--- src/rtl/multiphase_clock_gen.sv ---
`default_nettype none
// ============================================================================
// Module   : multiphase_clock_gen
// Brief    : N-phase one-hot instruction clock with halt/run/step modes,
//            debounced step key, centre-out LED bar and retired-cycle counter.
//            Optional mid-cycle phase break enabled by PHASE_BREAK_EN.
// Revision : 1.0
// ============================================================================
module multiphase_clock_gen #(
    parameter int PHASES          = 6,
    parameter int DIV_W           = 25,
    parameter int DEBOUNCE_CYCLES = 16,
    parameter int LED_W           = 10,
    parameter int CNT_W           = 8,
    localparam int IDX_W          = (PHASES > 1) ? $clog2(PHASES) : 1
) (
    input  logic               CLOCK_50,
    input  logic               SysReset,
    input  logic               run,
    input  logic               step_n,
    input  logic [DIV_W-1:0]   div_val,
`ifdef PHASE_BREAK_EN
    input  logic               brk_en,
    input  logic [IDX_W-1:0]   brk_phase,
`endif
    output logic [PHASES-1:0]  Phases,
    output logic [IDX_W-1:0]   phase_idx,
    output logic               cycle_done,
    output logic [CNT_W-1:0]   cycle_count,
    output logic               halted,
    output logic [LED_W-1:0]   leds
);

    localparam int               c_db_w     = $clog2(DEBOUNCE_CYCLES + 1);
    localparam int               c_half     = LED_W / 2;
    localparam logic [IDX_W-1:0] c_last_idx = IDX_W'(PHASES - 1);
    localparam logic [c_db_w-1:0] c_db_last = c_db_w'(DEBOUNCE_CYCLES - 1);

    typedef enum logic [1:0] {
        S_HALT = 2'd0,
        S_RUN  = 2'd1,
        S_STEP = 2'd2
    } state_t;

    logic               r_sync1;
    logic               r_sync2;
    logic               r_db_level;
    logic [c_db_w-1:0]  r_db_cnt;
    logic               r_step_req;
    state_t             r_state;
    logic               r_halted;
    logic [DIV_W-1:0]   r_count;
    logic [PHASES-1:0]  r_phases;
    logic [IDX_W-1:0]   r_idx;
    logic               r_done;
    logic [CNT_W-1:0]   r_cyc_cnt;
    logic [LED_W-1:0]   r_leds;

    logic               w_active;
    logic               w_tick;
    logic               w_wrap;
    logic               w_brk;
    logic [IDX_W-1:0]   w_idx_next;
    state_t             w_next_state;
    logic [LED_W-1:0]   w_leds_next;

    always_comb begin
        w_active   = (r_state == S_RUN) || (r_state == S_STEP);
        w_tick     = w_active && (r_count >= div_val);
        w_idx_next = (r_idx == c_last_idx) ? '0 : r_idx + IDX_W'(1);
        w_wrap     = w_tick && (r_idx == c_last_idx);
`ifdef PHASE_BREAK_EN
        w_brk      = w_tick && brk_en && (w_idx_next == brk_phase);
`else
        w_brk      = 1'b0;
`endif

        w_next_state = r_state;
        case (r_state)
            S_HALT: begin
                if (run)
                    w_next_state = S_RUN;
                else if (r_step_req)
                    w_next_state = S_STEP;
            end
            // Run only stops at a cycle boundary unless a break point hits.
            S_RUN: begin
                if ((w_wrap && !run) || w_brk)
                    w_next_state = S_HALT;
            end
            S_STEP: begin
                if (w_wrap)
                    w_next_state = run ? S_RUN : S_HALT;
            end
            default: w_next_state = S_HALT;
        endcase

        // Bar lights symmetrically from the centre outwards as the phase grows.
        w_leds_next = '0;
        for (int i = 0; i < c_half; i++) begin
            w_leds_next[i]           = (int'(w_idx_next) >= c_half - i);
            w_leds_next[LED_W-1-i]   = (int'(w_idx_next) >= c_half - i);
        end
    end

    always_ff @(posedge CLOCK_50 or posedge SysReset) begin
        if (SysReset) begin
            r_sync1    <= 1'b1;
            r_sync2    <= 1'b1;
            r_db_level <= 1'b1;
            r_db_cnt   <= '0;
            r_step_req <= 1'b0;
            r_state    <= S_HALT;
            r_halted   <= 1'b1;
            r_count    <= '0;
            r_phases   <= PHASES'(1);
            r_idx      <= '0;
            r_done     <= 1'b0;
            r_cyc_cnt  <= '0;
            r_leds     <= '0;
        end else begin
            r_sync1    <= step_n;
            r_sync2    <= r_sync1;
            r_step_req <= 1'b0;
            if (r_sync2 != r_db_level) begin
                if (r_db_cnt == c_db_last) begin
                    r_db_level <= r_sync2;
                    r_db_cnt   <= '0;
                    r_step_req <= r_db_level;
                end else begin
                    r_db_cnt   <= r_db_cnt + c_db_w'(1);
                end
            end else begin
                r_db_cnt <= '0;
            end

            r_state  <= w_next_state;
            r_halted <= (w_next_state == S_HALT);
            r_done   <= w_wrap;

            // Held at zero while halted, so every entry into RUN/STEP starts clean.
            if (!w_active || w_tick)
                r_count <= '0;
            else
                r_count <= r_count + DIV_W'(1);

            if (w_tick) begin
                r_idx    <= w_idx_next;
                r_phases <= {r_phases[PHASES-2:0], r_phases[PHASES-1]};
                r_leds   <= w_leds_next;
            end

            if (w_wrap)
                r_cyc_cnt <= r_cyc_cnt + CNT_W'(1);
        end
    end

    assign Phases      = r_phases;
    assign phase_idx   = r_idx;
    assign cycle_done  = r_done;
    assign cycle_count = r_cyc_cnt;
    assign halted      = r_halted;
    assign leds        = r_leds;

endmodule
`default_nettype wire
--- config.mk ---
export PLATFORM = ihp-sg13g2
export DESIGN_NAME = multiphase_clock_gen
export DESIGN_NICKNAME = d
export VERILOG_FILES = /design/src/rtl/multiphase_clock_gen.sv
export SDC_FILE = /design/constraint.sdc
export NUM_CORES = 1
export LEC_CHECK = 0
export BUFFER_PORTS_ARGS = -buffer_cell sg13g2_buf_2
export CAP_MARGIN = 40
export CORE_ASPECT_RATIO = 1.4
export CORE_MARGIN = 20
export CORE_UTILIZATION = 40
export CTS_BUF_LIST = sg13g2_buf_8
export CTS_CLUSTER_SIZE = 7
export DETAILED_ROUTE_END_ITERATION = 10
export SKIP_LAST_GASP = 1
export SLEW_MARGIN = 20
export SYNTH_ARGS = -nofsm -noshare
export SYNTH_HDL_FRONTEND = slang
export SYNTH_SLANG_ARGS = --single-unit
--- constraint.sdc ---
create_clock -name CLOCK_50 -period 2.2 [get_ports CLOCK_50]
set_clock_uncertainty 0.05 [all_clocks]
set_input_delay 0.44 -clock CLOCK_50 [delete_from_list [all_inputs] [get_ports CLOCK_50]]
set_output_delay 0.44 -clock CLOCK_50 [all_outputs]
set_load 0.05 [all_outputs]
==> flow_metrics.env <==
export IMPL_fmax_mhz=543.3
export IMPL_synth_ff_type="dfrbpq_1"
export IMPL_violations="max-fanout violations"
export IMPL_tightest_slew_ps=263.5
export IMPL_drive_gt1_share_pct=20.23
export IMPL_die_w_um=142.0
export IMPL_clock_latency_ps=220
export IMPL_path_clk_slew_ps=30
export IMPL_ys_seq_elements=59
export IMPL_drc=0
export IMPL_antenna_found_initial=0
export IMPL_first_global_vias=2521
export IMPL_drtIter0Drc=68
export IMPL_grt_overflow_total=0
export IMPL_crit_chain="buf_2 -> xor2_1 -> nor3_2 -> a221oi_1 -> or4_1 -> a221oi_1 -> a21oi_2 -> buf_1 -> buf_1 -> nor4_1 -> nor4_1"
export IMPL_finalHoldViolCount=0
export IMPL_period_share_pct=83.66
export IMPL_h_tree_depth=4
export IMPL_maxSlewViolCount=0
export IMPL_cts_sinks=59
export IMPL_cp_max_fo=5
export IMPL_synth_avg_cell_area_um2=16.90
export IMPL_fp_row_count=37
export IMPL_cts_setup_buffers=0
export IMPL_fillers=853
export IMPL_cts_repair_resized=0
export IMPL_firstDrtPassIters=4
export IMPL_tap_cells=0
export IMPL_synth_top_cell_area_share_pct=49.57
export IMPL_viasPerCell=5.630
export IMPL_start_util_pct=40.97
export IMPL_rsz0062_at_grt="no"
export IMPL_clockBufferDepth=2
export IMPL_yosysUniqueCellTypes=33
export IMPL_syn_num_nets=374
export IMPL_yosysMostFrequentCell="dfrbpq_1"
export IMPL_dp_hpwl_um=8045
export IMPL_netlist_area_um2=5831
export IMPL_core_area_um2=14230
export IMPL_drv_cap=0
export IMPL_p_per_area_nw_per_um2=394.9
export IMPL_fin_ws_ps=359.5
export IMPL_setup_violations=0
export IMPL_grt_max_degree=17
export IMPL_place_area_um2=6381
export IMPL_critical_path_class="primary input to register"
export IMPL_setup_tns_ps=0
export IMPL_final_area_um2=6809
export IMPL_detail_route_antenna_nets=0
export IMPL_yosys_top_cells_area="dfrbpq_1, xor2_1, nor2_1"
export IMPL_avgRoutedWirePerCell_um=23.65
export IMPL_synth_common_cells="dfrbpq_1, nor2_1, xor2_1"
export IMPL_hold_class="register to register"
export IMPL_grt_pass1_wl_um=15930
export IMPL_arrival_ps=1880
export IMPL_synthCells=345
export IMPL_worst_setup_path_end_kind="register"
export IMPL_nNetsFinal=456
export IMPL_placed_cells=408
export IMPL_cts_hold_buf=0
export IMPL_wl_um=10170
export IMPL_relSlewSlack_pct=89.49
export IMPL_cp_data_required_time_ps=2240
export IMPL_io_pins=58
export IMPL_vias=2421
export IMPL_crit_path_max_incr_delay_ps=220
export IMPL_synth_warnings=1
export IMPL_min_period_ps=1840
export IMPL_gp_congestion=0.4880
export IMPL_status="complete, but fails checks"
export IMPL_fp_dieH_um=182.9
export IMPL_synth_top_area_cell="dfrbpq_1"
export IMPL_dpl_worst_slack_ps=150.1
export IMPL_die_area_um2=25980
export IMPL_cts_tree="done"
export IMPL_fin_cells=430
export IMPL_p_leak_uw=0.4962
export IMPL_cts_buffers=17
export IMPL_areaGrowthSynthToFinish_pct=16.77
export IMPL_ir_drop_uv=2740
export IMPL_port_buffers=57
export IMPL_drv_fanout=1
export IMPL_startpoint_type="primary input"
export IMPL_yosysSeqAreaShare_pct=49.57
export IMPL_grt_usage_pct=5.539
export IMPL_cpMaxStageDelayCell="or4_1"
export IMPL_diodes=0
export IMPL_cts_root_buffer="buf_8"
[critical path, delay by kind of cell]
kind / cells / cell delay (ps)
AND/OR/NAND/NOR: 4 / 580
AO/OA/AOI/OAI: 3 / 410
XOR/XNOR: 1 / 110
buffers and inverters: 3 / 340
[metrics by stage]
| stage | hold slack (ps) | util, % | total power, uW |
|---|---|---|---|
| finish | 142.4 | 47.85 | 2689 |
| global route | 155.7 | 47.85 | 2789 |
| CTS | 143.8 | 47.85 | 2710 |
| detailed placement | 135.9 | 44.84 | 1832 |
| global placement | 139.3 | 44.84 | 1825 |
| floorplan | 133.6 | - | 1760 |
[kinds of logic (layout without fill, tap and decap cells)]
family	count (synthesis)	in the layout	share of synthesized area (%)
simple gates	155	155	24.18
flops	59	59	49.57
xor+xnor	49	49	12.20
buf+inv	35	120	3.952
compound gates	34	34	6.033
mux	13	13	4.076
[per-layer routing]
metal	wire [um]	global-route usage, %	vias to the layer above
Metal5	0	0	-
Metal4	98	0	0
Metal3	3975	8.048	25
Metal2	6096	14.86	1032
Metal1	-	-	1364
[flip-flops by register name, indices dropped and copies added (netlist names)]
signal	cells
r_count	25
r_sync2	1
leds	5
cycle_count	8
r_db_cnt	5
Phases	6
phase_idx	2
r_sync1	1
r_step_req	1
r_state	2
r_db_level	1
cycle_done	1
halted	1
[power breakdown]
group | total [uW] | internal, uW | switching (uW)
Sequential | 1590 | 1540 | 54.5
Combinational | 227 | 112 | 115
Clock | 867 | 567 | 300
Total | 2690 | 2220 | 470
[worst paths after layout]
check | startpoint | end | slack, ps | cells past startpoint
hold / removal | r_sync1$_DFF_PP1_ | r_sync2$_DFF_PP1_ | 140 | 0
hold reg to reg | r_sync1$_DFF_PP1_ | r_sync2$_DFF_PP1_ | 140 | 0
setup reg to reg | r_count[2]$_DFF_PP0_ | halted$_DFF_PP1_ | 400 | 10
setup / recovery | div_val[12] | halted$_DFF_PP1_ | 360 | 11
max in group asynchronous | SysReset | leds[6]$_DFFE_PP0P_ | 1100 | 4
min in group asynchronous | SysReset | cycle_count[3]$_DFFE_PP0P_ | 560 | 2
[cell type report]
| cell class | count | area [um^2] | area share, % |
|---|---|---|---|
| repair buffers | 73 | 644.1 | 9.459 |
| clock buffers | 17 | 401.0 | 5.889 |
| clock inverters | 5 | 27.22 | 0.3997 |
| inverters | 25 | 136.1 | 1.998 |
| multi-input cells | 251 | 2711 | 39.81 |
| flip-flops and latches | 59 | 2890 | 42.45 |
[layout by cell type (no fill, tap or decap), drive strengths merged, types with 6 or more instances in the layout]
| cell | count |
|---|---|
| a21oi | 10 |
| and2 | 6 |
| buf | 90 |
| dfrbpq | 59 |
| inv | 30 |
| mux2 | 13 |
| nand2 | 21 |
| nand2b | 22 |
| nand3 | 13 |
| nor2 | 46 |
| nor2b | 13 |
| nor3 | 9 |
| nor4 | 9 |
| o21ai | 13 |
| xnor2 | 21 |
| xor2 | 28 |
No activity file was read; power rests on OpenSTA's default activity.
